This design was run with a modified .lib file in place of the original IHP SG13G2 PDK's. Gate delays, capacitances and power were changed (see the excerpt below), so these are not the results of the original IHP SG13G2. The PDK's .lef, .gds and wire RC files are unchanged.

===== src/rtl/keypad_digit_entry.sv =====
// Keypad digit entry: debounces one-hot keypad codes into single key actions
// and assembles a BCD entry of up to NDIGITS digits with clear, backspace and enter.
module keypad_digit_entry #(
  parameter  int NDIGITS       = 3,
  parameter  int STABLE_CYCLES = 4,
  localparam int VW            = 4 * NDIGITS,
  localparam int CW            = $clog2(NDIGITS + 1)
) (
  input  logic          clk,
  input  logic          rst,
  input  logic [15:0]   onehot,
  output logic [VW-1:0] digits,
  output logic [CW-1:0] digit_count,
  output logic          key_event,
  output logic [VW-1:0] entered_value,
  output logic          enter_valid,
  output logic          overflow
);

  localparam int                CNTW    = $clog2(STABLE_CYCLES + 1);
  localparam logic [CNTW-1:0]   CNT_MAX = CNTW'(STABLE_CYCLES);
  localparam logic [CW-1:0]     CNT_FULL = CW'(NDIGITS);

  localparam logic [3:0] K_CLEAR = 4'd10;
  localparam logic [3:0] K_BKSP  = 4'd11;
  localparam logic [3:0] K_ENTER = 4'd12;

  typedef enum logic [1:0] {IDLE, PRESS_DB, HELD, RELEASE_DB} state_t;

  state_t          state;
  logic [CNTW-1:0] cnt;
  logic [15:0]     cand;
  logic            key_vld;
  logic [3:0]      key;
  logic [CNTW-1:0] cnt_inc;
  logic            accept;

  // Map the raw code to a key; exact-match cases reject multi-bit and unmapped codes.
  always_comb begin
    key_vld = 1'b1;
    key     = 4'd0;
    case (onehot)
      16'h0008: key = 4'd0;
      16'h0080: key = 4'd1;
      16'h0040: key = 4'd2;
      16'h0020: key = 4'd3;
      16'h0800: key = 4'd4;
      16'h0400: key = 4'd5;
      16'h0200: key = 4'd6;
      16'h8000: key = 4'd7;
      16'h4000: key = 4'd8;
      16'h2000: key = 4'd9;
      16'h0001: key = K_CLEAR;
      16'h0002: key = K_BKSP;
      16'h0004: key = K_ENTER;
      default:  key_vld = 1'b0;
    endcase
  end

  // A press is accepted on the edge where the candidate has been seen STABLE_CYCLES times.
  always_comb begin
    cnt_inc = cnt + CNTW'(1);
    accept  = 1'b0;
    if (key_vld) begin
      if (state == IDLE && STABLE_CYCLES == 1)
        accept = 1'b1;
      else if (state == PRESS_DB && onehot == cand && cnt_inc == CNT_MAX)
        accept = 1'b1;
    end
  end

  // Debounce FSM: press stability, one action per hold, release stability.
  always_ff @(posedge clk) begin
    if (rst) begin
      state <= IDLE;
      cnt   <= '0;
      cand  <= '0;
    end else begin
      case (state)
        IDLE: if (key_vld) begin
          cand  <= onehot;
          cnt   <= CNTW'(1);
          state <= accept ? HELD : PRESS_DB;
        end
        PRESS_DB: begin
          if (onehot == cand && key_vld) begin
            cnt <= cnt_inc;
            if (accept) state <= HELD;
          end else if (key_vld) begin
            cand <= onehot;
            cnt  <= CNTW'(1);
          end else begin
            cnt   <= '0;
            state <= IDLE;
          end
        end
        HELD: if (onehot == 16'h0000) begin
          // A single clean sample is enough to release when no filtering is asked for.
          cnt   <= (STABLE_CYCLES == 1) ? '0 : CNTW'(1);
          state <= (STABLE_CYCLES == 1) ? IDLE : RELEASE_DB;
        end
        RELEASE_DB: begin
          if (onehot == 16'h0000) begin
            if (cnt_inc == CNT_MAX) begin
              cnt   <= '0;
              state <= IDLE;
            end else begin
              cnt <= cnt_inc;
            end
          end else begin
            cnt   <= '0;
            state <= HELD;
          end
        end
        default: begin
          cnt   <= '0;
          state <= IDLE;
        end
      endcase
    end
  end

  // Entry register: apply the accepted action and raise the one-cycle pulses.
  always_ff @(posedge clk) begin
    if (rst) begin
      digits        <= '0;
      digit_count   <= '0;
      entered_value <= '0;
      key_event     <= 1'b0;
      enter_valid   <= 1'b0;
      overflow      <= 1'b0;
    end else begin
      key_event   <= accept;
      enter_valid <= 1'b0;
      overflow    <= 1'b0;
      if (accept) begin
        case (key)
          K_CLEAR: begin
            digits      <= '0;
            digit_count <= '0;
          end
          K_BKSP: if (digit_count != '0) begin
            digits      <= digits >> 4;
            digit_count <= digit_count - CW'(1);
          end
          K_ENTER: begin
            entered_value <= digits;
            enter_valid   <= 1'b1;
            digits        <= '0;
            digit_count   <= '0;
          end
          default: begin
            if (digit_count == CNT_FULL) begin
              overflow <= 1'b1;
            end else begin
              digits      <= (digits << 4) | VW'(key);
              digit_count <= digit_count + CW'(1);
            end
          end
        endcase
      end
    end
  end

endmodule


===== config.mk =====
export PLATFORM = ihp-sg13g2
export DESIGN_NAME = keypad_digit_entry
export DESIGN_NICKNAME = d
export VERILOG_FILES = /design/src/rtl/keypad_digit_entry.sv
export SDC_FILE = /design/constraint.sdc
export NUM_CORES = 1
export LEC_CHECK = 0
export BUFFER_PORTS_ARGS = -buffer_cell sg13g2_buf_2
export CORE_MARGIN = 24
export CORE_UTILIZATION = 45
export CTS_BUF_LIST = sg13g2_buf_8
export DETAILED_ROUTE_END_ITERATION = 8
export LIB_FILES = /design/modified/sg13g2_stdcell_typ_1p20V_25C.lib
export PLACE_DENSITY = 0.67
export SYNTH_ARGS = -nofsm -noshare
export SYNTH_HDL_FRONTEND = slang
export SYNTH_SLANG_ARGS = --single-unit

===== constraint.sdc =====
create_clock -name clk -period 4.4 [get_ports clk]
set_clock_uncertainty 0.1 [all_clocks]
set_input_delay 0.88 -clock clk [delete_from_list [all_inputs] [get_ports clk]]
set_output_delay 0.88 -clock clk [all_outputs]
set_load 0.05 [all_outputs]

===== ihp-sg13g2_excerpts/config.mk =====
# Excerpt of ihp-sg13g2/config.mk
# A value set with ?= is a default, which the design's own settings replace.
export DONT_USE_CELLS += \
sg13g2_lgcp_1 \
sg13g2_sighold \
sg13g2_slgcp_1 \
sg13g2_dfrbp_2
export CORE_MARGIN ?= 17.5
export PLACE_DENSITY ?= 0.65
export MIN_ROUTING_LAYER    ?= Metal2
export MAX_ROUTING_LAYER    ?= Metal5

===== ihp-sg13g2_excerpts/tech.lef =====
# Excerpt of ihp-sg13g2/lef/sg13g2_tech.lef
LAYER Metal2
  TYPE ROUTING ;
  DIRECTION VERTICAL ;
  PITCH 0.48 ;
  WIDTH 0.20 ;
END Metal2
LAYER Metal3
  TYPE ROUTING ;
  DIRECTION HORIZONTAL ;
  PITCH 0.42 ;
  WIDTH 0.20 ;
END Metal3
LAYER Metal4
  TYPE ROUTING ;
  DIRECTION VERTICAL ;
  PITCH 0.48 ;
  WIDTH 0.20 ;
END Metal4
LAYER Metal5
  TYPE ROUTING ;
  DIRECTION HORIZONTAL ;
  PITCH 0.42 ;
  WIDTH 0.20 ;
END Metal5
# Excerpt of ihp-sg13g2/lef/sg13g2_stdcell.lef
SITE CoreSite
  CLASS CORE ;
  SIZE 0.48 BY 3.78 ;
END CoreSite

===== ihp-sg13g2_excerpts/setRC.tcl =====
# Excerpt of ihp-sg13g2/setRC.tcl
# kohm/um and pF/um, for estimates until the routed wires are extracted.
set_layer_rc -layer Metal2 -resistance 2.53519E-03 -capacitance 1.69121E-04
set_layer_rc -layer Metal3 -resistance 1.54329E-03 -capacitance 1.82832E-04
set_layer_rc -layer Metal4 -resistance 6.31424E-04 -capacitance 1.66454E-04
set_layer_rc -layer Metal5 -resistance 6.84051E-04 -capacitance 8.57431E-05
set_wire_rc -signal -resistance 2.07259E-03 -capacitance 1.73072E-04
set_wire_rc -clock -resistance 2.48603E-03 -capacitance 1.44812E-04

===== ihp-sg13g2_excerpts/modified/cells.lib =====
/* modified .lib (not the original values) */
/* Excerpt of the modified library that the flow read. Cells: for some kinds of gate, the type with
   the most instances after synthesis of run 1. It also covers part of the worst setup path after
   layout of run 1. Delay tables are given for some arcs of that path, cut to the rows and columns
   near its slews and loads. The other tables are samples, cut to their first index points.
   Everything else is left out. */
/* /design/modified/sg13g2_stdcell_typ_1p20V_25C.lib (modified) */
library (sg13g2_stdcell_typ_1p20V_25C) {
  delay_model : table_lookup;
  capacitive_load_unit (1,pf);
  leakage_power_unit : "1pW";
  time_unit : "1ns";
  voltage_unit : "1V";
  nom_voltage : 1.2;
  power_lut_template (POWER_7x7ds1) {
    variable_1 : input_transition_time;
    variable_2 : total_output_net_capacitance;
  }
  lu_table_template (TIMING_DELAY_7x7ds1) {
    variable_1 : input_net_transition;
    variable_2 : total_output_net_capacitance;
  }
  power_lut_template (passive_POWER_7x1ds1) {
    variable_1 : input_transition_time;
  }
  cell (sg13g2_a21oi_1) {
    area : 9.072;
    cell_leakage_power : 170.571;
    pin (Y) {
      direction : "output";
      function : "!((A1*A2)+B1)";
      timing () {
        related_pin : "A1";
        timing_sense : negative_unate;
        timing_type : combinational;
        cell_rise (TIMING_DELAY_7x7ds1) {
          index_1 ("0.0186, 0.0966, 0.174");
          index_2 ("0.001, 0.0234, 0.039");
          values ( \
            "0.0450338, 0.171555, 0.257987", \
            "0.0697419, 0.202716, 0.289554", \
            "0.0832671, 0.228914, 0.316858" \
          );
        }
      }
      internal_power () {
        related_pin : "B1";
        rise_power (POWER_7x7ds1) {
          index_1 ("0.0186, 0.0966, 0.174");
          index_2 ("0.001, 0.0234, 0.039");
          values ( \
            "0.00191816, 0.00230087, 0.00226557", \
            "0.00186732, 0.00208801, 0.00212909", \
            "0.00199903, 0.00202253, 0.00207343" \
          );
        }
      }
    }
    pin (A1) {
      direction : "input";
      capacitance : 0.00220016;
    }
    pin (A2) {
      direction : "input";
      capacitance : 0.00222613;
    }
    pin (B1) {
      direction : "input";
      capacitance : 0.00210115;
    }
  }
  cell (sg13g2_and2_1) {
    area : 9.072;
    cell_leakage_power : 181.645;
    pin (X) {
      direction : "output";
      function : "(A*B)";
      timing () {
        related_pin : "B";
        timing_sense : positive_unate;
        timing_type : combinational;
        cell_fall (TIMING_DELAY_7x7ds1) {
          index_1 ("0.0966, 0.174");
          index_2 ("0.001, 0.0234, 0.039");
          values ( \
            "0.141181, 0.224775, 0.27581", \
            "0.17525, 0.260798, 0.312008" \
          );
        }
      }
    }
    pin (A) {
      direction : "input";
      capacitance : 0.00190692;
    }
    pin (B) {
      direction : "input";
      capacitance : 0.00190209;
    }
  }
  cell (sg13g2_buf_1) {
    area : 7.2576;
    cell_leakage_power : 151.134;
    pin (X) {
      direction : "output";
      function : "A";
      timing () {
        related_pin : "A";
        timing_sense : positive_unate;
        timing_type : combinational;
        cell_rise (TIMING_DELAY_7x7ds1) {
          index_1 ("0.0966, 0.174, 0.3294, 0.6408");
          index_2 ("0.0234, 0.039");
          values ( \
            "0.216381, 0.279669", \
            "0.24763, 0.310797", \
            "0.293921, 0.35697", \
            "0.361062, 0.42357" \
          );
        }
      }
    }
    pin (A) {
      direction : "input";
      capacitance : 0.00176544;
    }
  }
  cell (sg13g2_dfrbpq_1) {
    area : 48.9888;
    cell_leakage_power : 811.72;
    pin (Q) {
      direction : "output";
      function : "IQ";
      timing () {
        related_pin : "CLK";
        timing_sense : non_unate;
        timing_type : rising_edge;
        cell_rise (TIMING_DELAY_7x7ds1) {
          index_1 ("0.0186, 0.0966");
          index_2 ("0.001, 0.0234");
          values ( \
            "0.184448, 0.261436", \
            "0.228782, 0.306448" \
          );
        }
      }
    }
    pin (CLK) {
      direction : "input";
      capacitance : 0.00224344;
      internal_power () {
        rise_power (passive_POWER_7x1ds1) {
          index_1 ("0.0186, 0.0966");
          values ( \
            "0.0113782, 0.0109803" \
          );
        }
      }
    }
    pin (D) {
      direction : "input";
      capacitance : 0.00114989;
    }
    pin (RESET_B) {
      direction : "input";
      capacitance : 0.00412019;
    }
    ff (IQ,IQN) {
      clear : "RESET_B'";
      clocked_on : "CLK";
      next_state : "D";
    }
  }
  cell (sg13g2_inv_1) {
    area : 5.4432;
    cell_leakage_power : 55.4428;
    pin (Y) {
      direction : "output";
      function : "!(A)";
      timing () {
        related_pin : "A";
        timing_sense : negative_unate;
        timing_type : combinational;
        cell_rise (TIMING_DELAY_7x7ds1) {
          index_1 ("0.0186, 0.0966");
          index_2 ("0.001, 0.0234");
          values ( \
            "0.0207703, 0.0857459", \
            "0.0402317, 0.128653" \
          );
        }
      }
    }
    pin (A) {
      direction : "input";
      capacitance : 0.00226529;
    }
  }
  cell (sg13g2_mux2_1) {
    area : 18.144;
    cell_leakage_power : 211.852;
    pin (X) {
      direction : "output";
      function : "(!S*A0)+(S*A1)";
      timing () {
        related_pin : "A0";
        timing_sense : positive_unate;
        timing_type : combinational;
        cell_rise (TIMING_DELAY_7x7ds1) {
          index_1 ("0.0186, 0.0966, 0.174");
          index_2 ("0.001, 0.0234");
          values ( \
            "0.074652, 0.141382", \
            "0.108209, 0.175254", \
            "0.131045, 0.198933" \
          );
        }
      }
    }
    pin (A0) {
      direction : "input";
      capacitance : 0.00236347;
    }
    pin (A1) {
      direction : "input";
      capacitance : 0.00245192;
    }
    pin (S) {
      direction : "input";
      capacitance : 0.00429276;
    }
  }
  cell (sg13g2_nand2_1) {
    area : 7.2576;
    cell_leakage_power : 98.3072;
    pin (Y) {
      direction : "output";
      function : "!(A*B)";
      internal_power () {
        related_pin : "B";
        rise_power (POWER_7x7ds1) {
          index_1 ("0.0186, 0.0966, 0.174");
          index_2 ("0.001, 0.0234");
          values ( \
            "0.00274295, 0.00295042", \
            "0.00252844, 0.002759", \
            "0.00269203, 0.00267228" \
          );
        }
      }
    }
    pin (A) {
      direction : "input";
      capacitance : 0.00277049;
    }
    pin (B) {
      direction : "input";
      capacitance : 0.002859;
    }
  }
  cell (sg13g2_nand4_1) {
    area : 10.8864;
    pin (Y) {
      direction : "output";
      function : "!(A*B*C*D)";
      timing () {
        related_pin : "A";
        timing_sense : negative_unate;
        timing_type : combinational;
        cell_fall (TIMING_DELAY_7x7ds1) {
          index_1 ("0.3294, 0.6408");
          index_2 ("0.001, 0.0234");
          values ( \
            "0.194659, 0.551492", \
            "0.253366, 0.696716" \
          );
        }
      }
    }
    pin (A) {
      direction : "input";
      capacitance : 0.00275619;
    }
    pin (B) {
      direction : "input";
      capacitance : 0.00288993;
    }
    pin (C) {
      direction : "input";
      capacitance : 0.00290791;
    }
    pin (D) {
      direction : "input";
      capacitance : 0.00287937;
    }
  }
  cell (sg13g2_nor2_1) {
    area : 7.2576;
    pin (Y) {
      direction : "output";
      function : "!(A+B)";
      timing () {
        related_pin : "A";
        timing_sense : negative_unate;
        timing_type : combinational;
        cell_rise (TIMING_DELAY_7x7ds1) {
          index_1 ("0.3294, 0.6408");
          index_2 ("0.001, 0.0234");
          values ( \
            "0.158264, 0.46866", \
            "0.190131, 0.595951" \
          );
        }
      }
    }
    pin (A) {
      direction : "input";
      capacitance : 0.00288865;
    }
    pin (B) {
      direction : "input";
      capacitance : 0.00277311;
    }
  }
  cell (sg13g2_nor3_1) {
    area : 9.072;
    cell_leakage_power : 142.626;
    pin (Y) {
      direction : "output";
      function : "!(A+B+C)";
    }
    pin (A) {
      direction : "input";
      capacitance : 0.00286043;
    }
    pin (B) {
      direction : "input";
      capacitance : 0.00287115;
    }
    pin (C) {
      direction : "input";
      capacitance : 0.00275382;
    }
  }
  cell (sg13g2_o21ai_1) {
    area : 9.072;
    cell_leakage_power : 110.177;
    pin (Y) {
      direction : "output";
      function : "!((A1+A2)*B1)";
      timing () {
        related_pin : "A1";
        timing_sense : negative_unate;
        timing_type : combinational;
        cell_rise (TIMING_DELAY_7x7ds1) {
          index_1 ("0.0186, 0.0966, 0.174");
          index_2 ("0.001, 0.0234");
          values ( \
            "0.10561, 0.353331", \
            "0.15065, 0.404531", \
            "0.179937, 0.448349" \
          );
        }
      }
    }
    pin (A1) {
      direction : "input";
      capacitance : 0.00343898;
    }
    pin (A2) {
      direction : "input";
      capacitance : 0.00340741;
    }
    pin (B1) {
      direction : "input";
      capacitance : 0.00327382;
    }
  }
  cell (sg13g2_or2_1) {
    area : 9.072;
    cell_leakage_power : 128.682;
    pin (X) {
      direction : "output";
      function : "(A+B)";
      timing () {
        related_pin : "A";
        timing_sense : positive_unate;
        timing_type : combinational;
        cell_rise (TIMING_DELAY_7x7ds1) {
          index_1 ("0.0186, 0.0966");
          index_2 ("0.001, 0.0234, 0.039");
          values ( \
            "0.0839864, 0.182288, 0.247003", \
            "0.13936, 0.238442, 0.303236" \
          );
        }
      }
    }
    pin (A) {
      direction : "input";
      capacitance : 0.00185156;
    }
    pin (B) {
      direction : "input";
      capacitance : 0.00172284;
    }
  }
  cell (sg13g2_tiehi) {
    area : 7.2576;
    cell_leakage_power : 52.2595;
    pin (L_HI) {
      direction : "output";
      function : "1";
    }
  }
  cell (sg13g2_xnor2_1) {
    area : 14.5152;
    cell_leakage_power : 169.447;
    pin (Y) {
      direction : "output";
      function : "!(A^B)";
      timing () {
        related_pin : "A";
        timing_sense : non_unate;
        timing_type : combinational;
        cell_rise (TIMING_DELAY_7x7ds1) {
          index_1 ("0.0186, 0.0966, 0.174");
          index_2 ("0.001, 0.0234");
          values ( \
            "0.0821381, 0.281487", \
            "0.123726, 0.33006", \
            "0.149561, 0.372014" \
          );
        }
      }
    }
    pin (A) {
      direction : "input";
      capacitance : 0.00522826;
    }
    pin (B) {
      direction : "input";
      capacitance : 0.00473213;
    }
  }
}

(results with the modified .lib)
# The excerpt's cells in the synthesized netlist of run 1

Cells by type:

| cell             | count | total area (um^2) |
|---|---|---|
| dfrbpq_1         | 50    | 2449.4 |
| nand2_1          | 46    | 333.8 |
| a21oi_1          | 39    | 353.8 |
| nor3_1           | 22    | 199.6 |
| nor2_1           | 21    | 152.4 |
| xnor2_1          | 19    | 275.8 |
| and2_1           | 17    | 154.2 |
| o21ai_1          | 13    | 117.9 |
| inv_1            | 13    | 70.8 |
| nand4_1          | 12    | 130.6 |
| buf_1            | 11    | 79.8 |
| or2_1            | 2     | 18.1 |
| mux2_1           | 1     | 18.1 |
| tiehi            | 1     | 7.3 |
| other types (21) | 77    | 1041.4 |
| all cells        | 344   | 5403.2 |

# Cell delays on the worst setup path of the routed design of run 1

Loads are pin plus wire capacitance. Wire resistance can move a delay away from a plain table lookup.

Path kind: input to register
Arrival at the input port: 0.8800 ns

Arc by arc:

| cell    | pins   | edge in and out | wire delay to the input (ns) | slew at the input (ns) | fanout | load capacitance (pF) | arc delay (ns) | arrival at the output (ns) |
|---|---|---|---|---|---|---|---|---|
| buf_2   | A -> X | fall -> fall    | 0.0000                       | 0.0001                 | 6      | 0.0356                | 0.1426         | 1.0227 |
| nor4_2  | A -> Y | fall -> rise    | 0.0007                       | 0.0958                 | 6      | 0.0248                | 0.4697         | 1.4931 |
| nand4_1 | A -> Y | rise -> fall    | 0.0002                       | 0.4367                 | 5      | 0.0194                | 0.5324         | 2.0257 |
| nor2_1  | A -> Y | fall -> rise    | 0.0003                       | 0.4618                 | 3      | 0.0157                | 0.4020         | 2.4280 |
| nor4_2  | A -> Y | rise -> fall    | 0.0002                       | 0.3359                 | 4      | 0.0222                | 0.2792         | 2.7073 |
| nor3_2  | B -> Y | fall -> rise    | 0.0003                       | 0.1861                 | 4      | 0.0249                | 0.3725         | 3.0801 |
| buf_1   | A -> X | rise -> rise    | 0.0004                       | 0.3289                 | 7      | 0.0309                | 0.3241         | 3.4046 |
| nor2_1  | B -> Y | rise -> fall    | 0.0002                       | 0.1932                 | 3      | 0.0081                | 0.1501         | 3.5549 |
| and2_1  | B -> X | fall -> fall    | 0.0001                       | 0.1042                 | 1      | 0.0027                | 0.1510         | 3.7059 |

Data arrival time: 3.7059 ns
Data required time: 4.4214 ns
Path slack: 0.7155 ns

(results with the modified .lib)
==> results of run 1 <==
==> cell usage after synthesis <==
cell type  count  area, µm²
nand2b_1      18        163
nand4_1       12        131
nor4_2         4       87.1
a21oi_1       39        354
o21ai_1       13        118
mux2_1         1       18.1
a221oi_1       1       14.5
inv_1         13       70.8
and4_1         4       58.1
and2_1        17        154
xnor2_1       19        276
buf_2          2       18.1
or4_1          1       14.5
nor4_1         7       76.2
a21o_1         3       38.1
nand2_1       46        334
nor3_1        22        200
buf_4          3       43.5
or4_2          1       16.3
dfrbpq_1      50       2450
nand3_1        6       54.4
nor2_1        21        152
a21oi_2        1       14.5
nor2b_1        1       9.07
or2_1          2       18.1
and3_1         3       38.1
a22oi_1        1       10.8
tiehi          1       7.26
xor2_1         6       87.1
or2_2          1       10.9
nand2_2        2       21.8
or3_1          1       12.7
buf_8         10        236
nor3_2         1       16.3
buf_1         11       79.8
==> state kept, by name, summed over array words and instances (netlist names) <==
register and count:
enter_valid 1, cnt 3, overflow 1, state 2
entered_value 12, digit_count 2, key_event 1, cand 16
digits 12
==> cell type report <==
class	count	area share, %
multi-input cells	254	40.1
flip-flops and latches	50	39.3
repair buffers	71	9.62
tie cells	50	5.83
clock buffers	9	3.41
inverters	13	1.14
clock inverters	6	0.525
==> placed cells by master (no fill, tap or decap), drive strengths merged, types with 2 or more instances in the layout <==
cell	count
dfrbpq	50
tiehi	50
and4	4
xnor2	19
a21o	3
nor2	21
a21oi	40
or2	3
buf	80
nand3	6
inv	19
and2	17
nor4	11
or4	2
nand4	12
xor2	6
and3	3
nand2	48
nand2b	18
nor3	23
o21ai	13
==> stage by stage <==
stage	cells	power [W]	setup slack [ns]	hold WS [ns]	utilization (%)
after global routing	453	0.00102	0.402	0.269	53.7
after CTS	453	0.000991	0.783	0.254	53.7
after floorplan	393	0.000673	1.10	0.220	-
after detailed placement	438	0.000679	0.505	0.239	51.6
after global placement	438	0.000679	0.577	0.230	51.6
final	453	0.000983	0.716	0.247	53.7
==> worst max-delay path: cells and delay by family <==
kind / cells / cell delay (ns)
buf+inv: 2 / 0.46
simple gates: 7 / 2.35
==> metal layers <==
| metal | part of all wire [%] | vias up | track usage, % |
|---|---|---|---|
| Metal4 | 1.2 | 0 | 0 |
| Metal5 | 0 | - | 0 |
| Metal1 | - | 1373 | - |
| Metal3 | 43 | 22 | 8.75 |
| Metal2 | 55 | 1112 | 14.7 |
==> kinds of logic (layout without fill, tap and decap cells) <==
| group | Yosys count | count (layout) |
|---|---|---|
| mux | 1 | 1 |
| other cells | 1 | 50 |
| compound gates | 58 | 58 |
| simple gates | 170 | 170 |
| flops | 50 | 50 |
| buf+inv | 39 | 99 |
| xor+xnor | 25 | 25 |
==> final timing paths <==
check                    from          endpoint  slack [ns]  cells after the start
max                onehot[15]           cand[4]        0.72                      9
max reg2reg           cand[9]         digits[7]        1.76                      9
min          entered_value[0]  entered_value[0]        0.25                      2
min reg2reg  entered_value[0]  entered_value[0]        0.25                      2
==> power by group through the flow <==
stage          Combinational [W]  Clock, W  Sequential [W]
4_1_cts                0.0000393  0.000322        0.000631
2_1_floorplan          0.0000339         0        0.000640
3_5_place_dp           0.0000393         0        0.000640
6_report               0.0000398  0.000313        0.000631
5_1_grt                0.0000449  0.000341        0.000630
3_3_place_gp           0.0000390         0        0.000640
==> flow_summary_export.csv, run 1 <==
group,metric,value,unit
global_routing,antenna_found_initial,0,
logic_synthesis,synthCells,344,
sta,min_period_over_period,83.7,%
critical_path,start_kind,"input pin",
global_routing,grt_max_degree,9,
finish,register_area,2450,µm²
clock_tree,cts-root-buf,"buf_8",
finish,antenna_cells,0,
finish,fin_area,6230,µm²
power,p_leak,353,nW
clock_tree,clk_pin_slew,0.04,ns
finish,fillers,679,
clock_tree,cts_resized,0,
critical_path,critical_path_required,4.42,ns
critical_path,cp_max_fo,7,
floorplan,num_rows,28,
power,switching_share,12.4,%
power,combPwrFrac,4.0,%
drt,ant_nets,0,
floorplan,io_pins,47,
critical_path,crit_path_cell_trace,"buf_2, nor4_2, nand4_1, nor2_1, nor4_2, nor3_2, buf_1, nor2_1, and2_1",
finish,syn_to_final_growth,15.2,%
sta,slew_violations,0,
logic_synthesis,synth_xor_xnor_area_share,6.72,%
power,clkPwrFrac,31.8,%
logic_synthesis,ys_warn_count,1,
placed_design,place_area,5980,µm²
drt,postRouteWirelength,9860,µm
global_routing,grt.total_usage,5.69,%
critical_path,arrival,3.71,ns
power,internal_power,0.000861,W
logic_synthesis,syn-mean-instance-area,15.7,µm²
global_routing,grt_overflow,0,
logic_synthesis,yosys.area_share.simple,29.0,%
critical_path,worstSetupPathType,"input pin to flop",
sta,worst_pin_slew,0.462,ns
sta,fin_setup_tns,0,ns
floorplan,die_w,158,µm
logic_synthesis,yosysUniqueCellTypes,35,
drt,vias,2507,
floorplan,start_util,46.6,%
floorplan,die_area,24800,µm²
sta,fmax,271,MHz
clock_tree,h-tree-depth,3,
drt,vias_per_cell,5.53,
placed_design,post-dp-hpwl,7990,µm
drt,wire_per_inst,21.8,µm
clock_tree,numCtsBuffers,9,
sta,rsz0062_at_grt,"false",
logic_synthesis,seq_area_frac_synth,45.3,%
logic_synthesis,synth_compound_area_share,10.2,%
sta,hold_viol_final,0,
power,power_frac_seq,64.2,%
global_routing,grt_pass1_vias,2573,
finish,layout-drive-gt1-share,14.3,%
drt,metal3_wirelength,4280,µm
clock_tree,cts_tree,"built",
hold_path,worst_hold_path_type,"flop to flop",
placed_design,portBuffers,46,
power,switchingPower,0.000122,W
clock_tree,clock_path_buffers,2,
power,vdd_drop_max,1.60,mV
power,power.density,158,nW/µm²
clock_tree,cts.sinks,50,
clock_tree,postCtsSetupBuffers,0,
clock_tree,cts_hold_buf,0,
sta,slew_headroom,81.6,%
drt,first_pass_iters,4,
drt,remaining_drc_errors,0,
placed_design,gp_congestion,0.481,
drt,wl_metal4,119,µm
clock_tree,clock_latency,0.26,ns
sta,drv_fanout,0,
sta,setup_viol,0,
drt,drt-initial-drc-count,87,
finish,multi_input_area,2500,µm²
floorplan,coreArea,11600,µm²
run_status,status,"finished, final reports clean",
floorplan,die_h,158,µm
critical_path,cpPeakStageDelay,0.53,ns
logic_synthesis,synth_comb_area_leader,"simple AND/OR/NAND/NOR gates",
run,cap_violations,0,
finish,nets,467,
logic_synthesis,synthMuxAreaShare,0.336,%
drt,drt-metal2-wl,5460,µm
critical_path,crit_path_end_kind,"flop",
logic_synthesis,synth_seq_cells,50,
critical_path,cp_slowest_cell,"nand4_1",
sta,fin_crit,3.68,ns
floorplan,taps,0,
logic_synthesis,syn_area,5400,µm²
global_routing,grt_first_pass_wirelength,15900,µm
(Power assumes the default switching activity.)
==> inputs of run 2 (changes only) <==
ABC_AREA = 1   (was default)
clock period = 3.8 ns   (was 4.4 ns; I/O delays follow)
(results with the modified .lib)
==> flow_summary_export.csv, run 2 <==
group,metric,value,unit
sta,rsz0062_at_grt,"false",
logic_synthesis,seq_area_frac_synth,43.3,%
logic_synthesis,synth_seq_cells,50,
clock_tree,cts_resized,0,
clock_tree,h-tree-depth,3,
sta,fin_crit,2.97,ns
logic_synthesis,yosysUniqueCellTypes,30,
logic_synthesis,netlist.area_leader.share,43.3,%
finish,antenna_cells,0,
power,p_leak,346,nW
critical_path,start_kind,"input pin",
clock_tree,numCtsBuffers,9,
logic_synthesis,yosysMostFrequentCell,"inv_1",
finish,syn_to_final_growth,17.0,%
sta,drv_fanout,0,
sta,slew_headroom,84.5,%
global_routing,grt_overflow,0,
floorplan,io_pins,47,
global_routing,grt.total_usage,5.76,%
sta,finalWorstSetupSlack,0.827,ns
drt,drt-initial-drc-count,123,
drt,vias_per_cell,5.15,
logic_synthesis,synthCells,423,
critical_path,crit_path_end_kind,"flop",
logic_synthesis,synthTopCellsByArea,"dfrbpq_1 (43%), a21oi_1 (14%), inv_1 (9.0%), nand3_1 (5.1%), nand2_1 (5.0%)",
finish,top_regs,"cand (16), digits (12), entered_value (12)",
drt,postRouteWirelength,10600,µm
finish,layout_commonest_cell,"inv_1",
clock_tree,cts_hold_buf,0,
global_routing,grt_pass1_vias,2792,
critical_path,worstSetupPathType,"input pin to flop",
finish,nets,554,
clock_tree,clk_pin_slew,0.04,ns
critical_path,critical_path_required,3.80,ns
power,vdd_drop_max,2.14,mV
clock_tree,cts.sinks,50,
global_routing,grt_first_pass_wirelength,17200,µm
global_routing,grt_max_degree,9,
floorplan,coreArea,11800,µm²
sta,min_period_over_period,78.2,%
placed_design,gp_congestion,0.493,
drt,first_pass_iters,4,
power,fin_total_pwr,0.00113,W
logic_synthesis,syn_area,5650,µm²
hold_path,worst_hold_path_type,"flop to flop",
sta,slew_violations,0,
floorplan,die_h,160,µm
floorplan,taps,0,
finish,largest_reg_flops,16,
placed_design,portBuffers,46,
drt,wire_per_inst,19.7,µm
drt,vias,2781,
sta,hold_viol_final,0,
run,cap_violations,0,
power,power.density,171,nW/µm²
logic_synthesis,ys_warn_count,1,
floorplan,start_util,47.7,%
placed_design,post-dp-hpwl,8660,µm
sta,fin_setup_tns,0,ns
floorplan,num_rows,28,
global_routing,antenna_found_initial,0,
drt,ant_nets,0,
logic_synthesis,ys.flop_type,"dfrbpq_1",
sta,fin_hold_ws,0.265,ns
critical_path,cp_max_fo,8,
floorplan,die_area,25600,µm²
finish,regMostFlops,"cand",
finish,fin_area,6610,µm²
logic_synthesis,synth_area_leader_cell,"dfrbpq_1",
clock_tree,postCtsSetupBuffers,0,
clock_tree,cts_tree,"built",
critical_path,arrival,2.98,ns
finish,layout-drive-gt1-share,14.8,%
clock_tree,cts-root-buf,"buf_8",
clock_tree,clock_path_buffers,2,
clock_tree,clock_latency,0.25,ns
placed_design,pre_cts_ws,0.596,ns
sta,worst_pin_slew,0.390,ns
finish,final_cell_mix,"inv_1 (99), a21oi_1 (87), dfrbpq_1 (50), tiehi (50), buf_2 (47)",
placed_design,place_area,6360,µm²
sta,fmax,336,MHz
drt,remaining_drc_errors,0,
logic_synthesis,syn-mean-instance-area,13.4,µm²
floorplan,die_w,160,µm
sta,setup_viol,0,
logic_synthesis,netlist_top_cells_count,"inv_1 (93), a21oi_1 (87), dfrbpq_1 (50)",
run_status,status,"finished, final reports clean",
-- run 2: cell count changes in the layout (fill, tap and decap cells not counted), sizes merged, moves of 14 or more --
cell | before | now
nand2b | 18 | 4
a21oi | 40 | 90
inv | 19 | 103
and2 | 17 | 3
nand3 | 6 | 32
nor3 | 23 | 6
-- run 2: final timing paths --
| kind | startpoint | end | depth (start not counted) | slack [ns] |
|---|---|---|---|---|
| worst max-delay path | onehot[3] | entered_value[9] | 13 | 0.83 |
| worst min-delay path | cand[4] | cand[4] | 2 | 0.26 |
| worst max register to register | cand[3] | entered_value[9] | 12 | 1.22 |
| worst min register to register | cand[4] | cand[4] | 2 | 0.26 |
-- run 2: power breakdown --
part	total, W	internal (W)	switching, W
Clock	0.000361	0.000248	0.000112
Sequential	0.000731	0.000731	0.0000000167
Combinational	0.0000391	0.0000161	0.0000230
Total	0.00113	0.000994	0.000135
-- run 2: cells by family after synthesis --
kind of cell	Yosys count	synth area share [%]
simple gates	137	21.3
xor+xnor	15	3.85
compound gates	104	17.4
buf+inv	116	14.0
other cells	1	0.128
flops	50	43.3
-- run 2: critical path, cell delays in order --
cell and delay, ns:
buf_2 0.12, xnor2_1 0.21, nand4_1 0.26, nor2_1 0.16, and2_1 0.25, nand2_1 0.19, inv_1 0.08, nand3_1 0.19
inv_4 0.06, buf_1 0.20, buf_1 0.25, nand3_1 0.17, a21oi_1 0.08
-- run 2: area by class of cell --
class                      count  area (µm²)
fill                         719        5230
sequential                    50        2450
timing repair buffer          72         608
inverter                      97         543
multi-input combinational    256        2400
clock inverter                 6        32.7
tie                           50         363
clock buffer                   9         212
-- run 2: stage by stage --
step / cells / util, %
2_1_floorplan: 472 / -
3_3_place_gp: 525 / 53.8
3_5_place_dp: 525 / 53.8
4_1_cts: 540 / 55.8
5_1_grt: 540 / 55.8
6_report: 540 / 55.8
-- run 2: per-layer routing --
metal,vias to the layer above,GRT usage (%),wire (µm)
Metal1,1578,-,-
Metal2,1156,15.0,5920
Metal3,45,8.75,4420
Metal4,2,0,268
Metal5,-,0,2
==> inputs of run 3 (changes only) <==
PLACE_DENSITY = 0.69   (was 0.67)
clock period = 2.6 ns   (was 3.8 ns; I/O delays follow)
(results with the modified .lib)
==> flow_summary_export.csv, run 3 (synthesis results as in run 2) <==
group,metric,value,unit
placed_design,place_area,6580,µm²
hold_path,hp-start,"cand[4]",
power,power_frac_seq,64.3,%
critical_path,crit_path_end_kind,"flop",
power,switching_share,12.2,%
drt,vias,2935,
sta,worst_pin_slew,0.320,ns
critical_path,cp-startpoint,"onehot[11]",
power,power.density,243,nW/µm²
finish,final_cell_mix,"inv_1 (99), a21oi_1 (87), buf_2 (56), dfrbpq_1 (50), tiehi (50)",
sta,slew_headroom,87.3,%
finish,layout-drive-gt1-share,15.9,%
drt,remaining_drc_errors,0,
hold_path,worst_hold_path_type,"flop to flop",
critical_path,critical_path_required,2.57,ns
global_routing,grt.total_usage,5.93,%
sta,finalWorstSetupSlack,0.264,ns
placed_design,dp_cells,552,
power,switchingPower,0.000203,W
global_routing,grt_pass1_vias,2955,
drt,first_pass_iters,4,
global_routing,grtUsagemetal4,0,%
sta,rsz0062_at_grt,"false",
sta,setup_viol,0,
run,cap_violations,0,
clock_tree,cts_tree,"built",
critical_path,worstSetupPathType,"input pin to flop",
floorplan,die_h,160,µm
sta,hold_viol_final,0,
floorplan,coreArea,11800,µm²
sta,fmax,428,MHz
floorplan,io_pins,47,
critical_path,arrival,2.31,ns
critical_path,cp_slowest_cell,"nand3_1",
finish,regMostFlops,"cand",
drt,drt-initial-drc-count,181,
clock_tree,cts.sinks,50,
clock_tree,clk_pin_slew,0.05,ns
critical_path,cp_max_fo,5,
power,vdd_drop_max,3.02,mV
sta,fin_hold_ws,0.258,ns
floorplan,taps,0,
clock_tree,clock_latency,0.26,ns
sta,fin_crit,2.34,ns
critical_path,crit_end,"overflow",
drt,wl_metal4,273,µm
clock_tree,numCtsBuffers,9,
clock_tree,cts-root-buf,"buf_8",
finish,nets,581,
global_routing,grt_overflow,0,
finish,fin_cells,567,
power,internal_power,0.00146,W
critical_path,r2r_setup_slack,0.44,ns
placed_design,post-dp-hpwl,8740,µm
sta,min_period_over_period,89.8,%
placed_design,pre_cts_ws,-0.0241,ns
floorplan,die_area,25600,µm²
finish,fin_area,6830,µm²
placed_design,gp_congestion,0.494,
finish,multi_input_area,2410,µm²
power,fin_total_pwr,0.00166,W
floorplan,die_w,160,µm
clock_tree,h-tree-depth,3,
drt,drt-metal2-wl,6000,µm
sta,drv_fanout,0,
finish,largest_reg_flops,16,
drt,wire_per_inst,18.9,µm
finish,antenna_cells,0,
global_routing,grt-busiest-layer,"Metal2",
finish,layout_commonest_cell,"inv_1",
global_routing,grt_use_metal3,9.06,%
floorplan,start_util,47.7,%
finish,syn_to_final_growth,20.8,%
critical_path,r2r_cells,13,
critical_path,cpPeakStageDelay,0.19,ns
finish,top_regs,"cand (16), digits (12), entered_value (12)",
drt,metal3_wirelength,4470,µm
drt,ant_nets,0,
finish,fillers,705,
power,clkPwrFrac,31.9,%
drt,postRouteWirelength,10700,µm
global_routing,antenna_found_initial,0,
floorplan,num_rows,28,
power,combPwrFrac,3.7,%
sta,slew_violations,0,
critical_path,reg2reg_to,"entered_value[7]",
global_routing,grt_first_pass_wirelength,17700,µm
critical_path,crit_path_cell_trace,"buf_2, nor2_2, nand2_2, nor2_2, nand2b_2, a21oi_2, inv_4, nand3_1, inv_1, a21oi_2, buf_1, nand2_2, inv_2, nand3_1, nor3_1",
global_routing,grt_max_degree,9,
clock_tree,clock_path_buffers,2,
global_routing,use_metal2,15.3,%
finish,register_area,2450,µm²
drt,vias_per_cell,5.18,
run_status,status,"finished, final reports clean",
critical_path,start_kind,"input pin",
placed_design,portBuffers,46,
power,p_leak,338,nW
critical_path,rr_startpoint,"cand[9]",
==> run 3: per-layer routing <==
layer,part of all wire [%],vias to the layer above
Metal5,0,-
Metal4,2.5,0
Metal3,42,53
Metal2,56,1264
Metal1,-,1618
==> run 3: critical path: cells and delay by family <==
family | cells | cell delay [ns]
buffers and inverters | 5 | 0.43
and+or+nand+nor | 8 | 1.17
AOI/OAI and AO/OA | 2 | 0.18
==> run 3: final cells by class <==
| class | count | area share (%) |
|---|---|---|
| Clock inverter | 6 | 0.478 |
| Timing Repair Buffer | 99 | 12.0 |
| Clock buffer | 9 | 3.11 |
| Multi-Input combinational cell | 256 | 35.3 |
| Inverter | 97 | 7.94 |
| Tie cell | 50 | 5.31 |
| Sequential cell | 50 | 35.9 |
==> run 3: how the worst min path moves through the flow <==
stage | end | cells past startpoint
after global placement | cnt[2] | 2
after global routing | cnt[2] | 2
final | cand[4] | 2
after detailed placement | cand[4] | 2
after CTS | cand[4] | 2
after floorplan | cand[12] | 2
==> run 3: power by group through the flow <==
stage	Clock [W]	Sequential, W	Combinational, W
floorplan	0	0.00108	0.0000303
global placement	0	0.00108	0.0000591
detailed placement	0	0.00108	0.0000598
CTS	0.000540	0.00107	0.0000600
global route	0.000572	0.00107	0.0000694
finish	0.000530	0.00107	0.0000615
==> run 3: repair_timing <==
| action | 4_1_cts | 5_1_grt |
|---|---|---|
| hold buffers | 0 | 0 |
| gates resized for setup | 0 | 1 |
| endpoints found under the hold margin | 0 | 0 |
| setup endpoints to repair | 0 | 1 |
| setup buffers | 0 | 0 |
==> run 3: metrics by stage <==
| step | util (%) | setup TNS, ns |
|---|---|---|
| 6_report | 57.7 | 0 |
| 5_1_grt | 57.7 | 0 |
| 4_1_cts | 57.6 | 0 |
| 3_5_place_dp | 55.6 | -0.0241 |
| 3_3_place_gp | 55.6 | 0 |
| 2_1_floorplan | - | 0 |
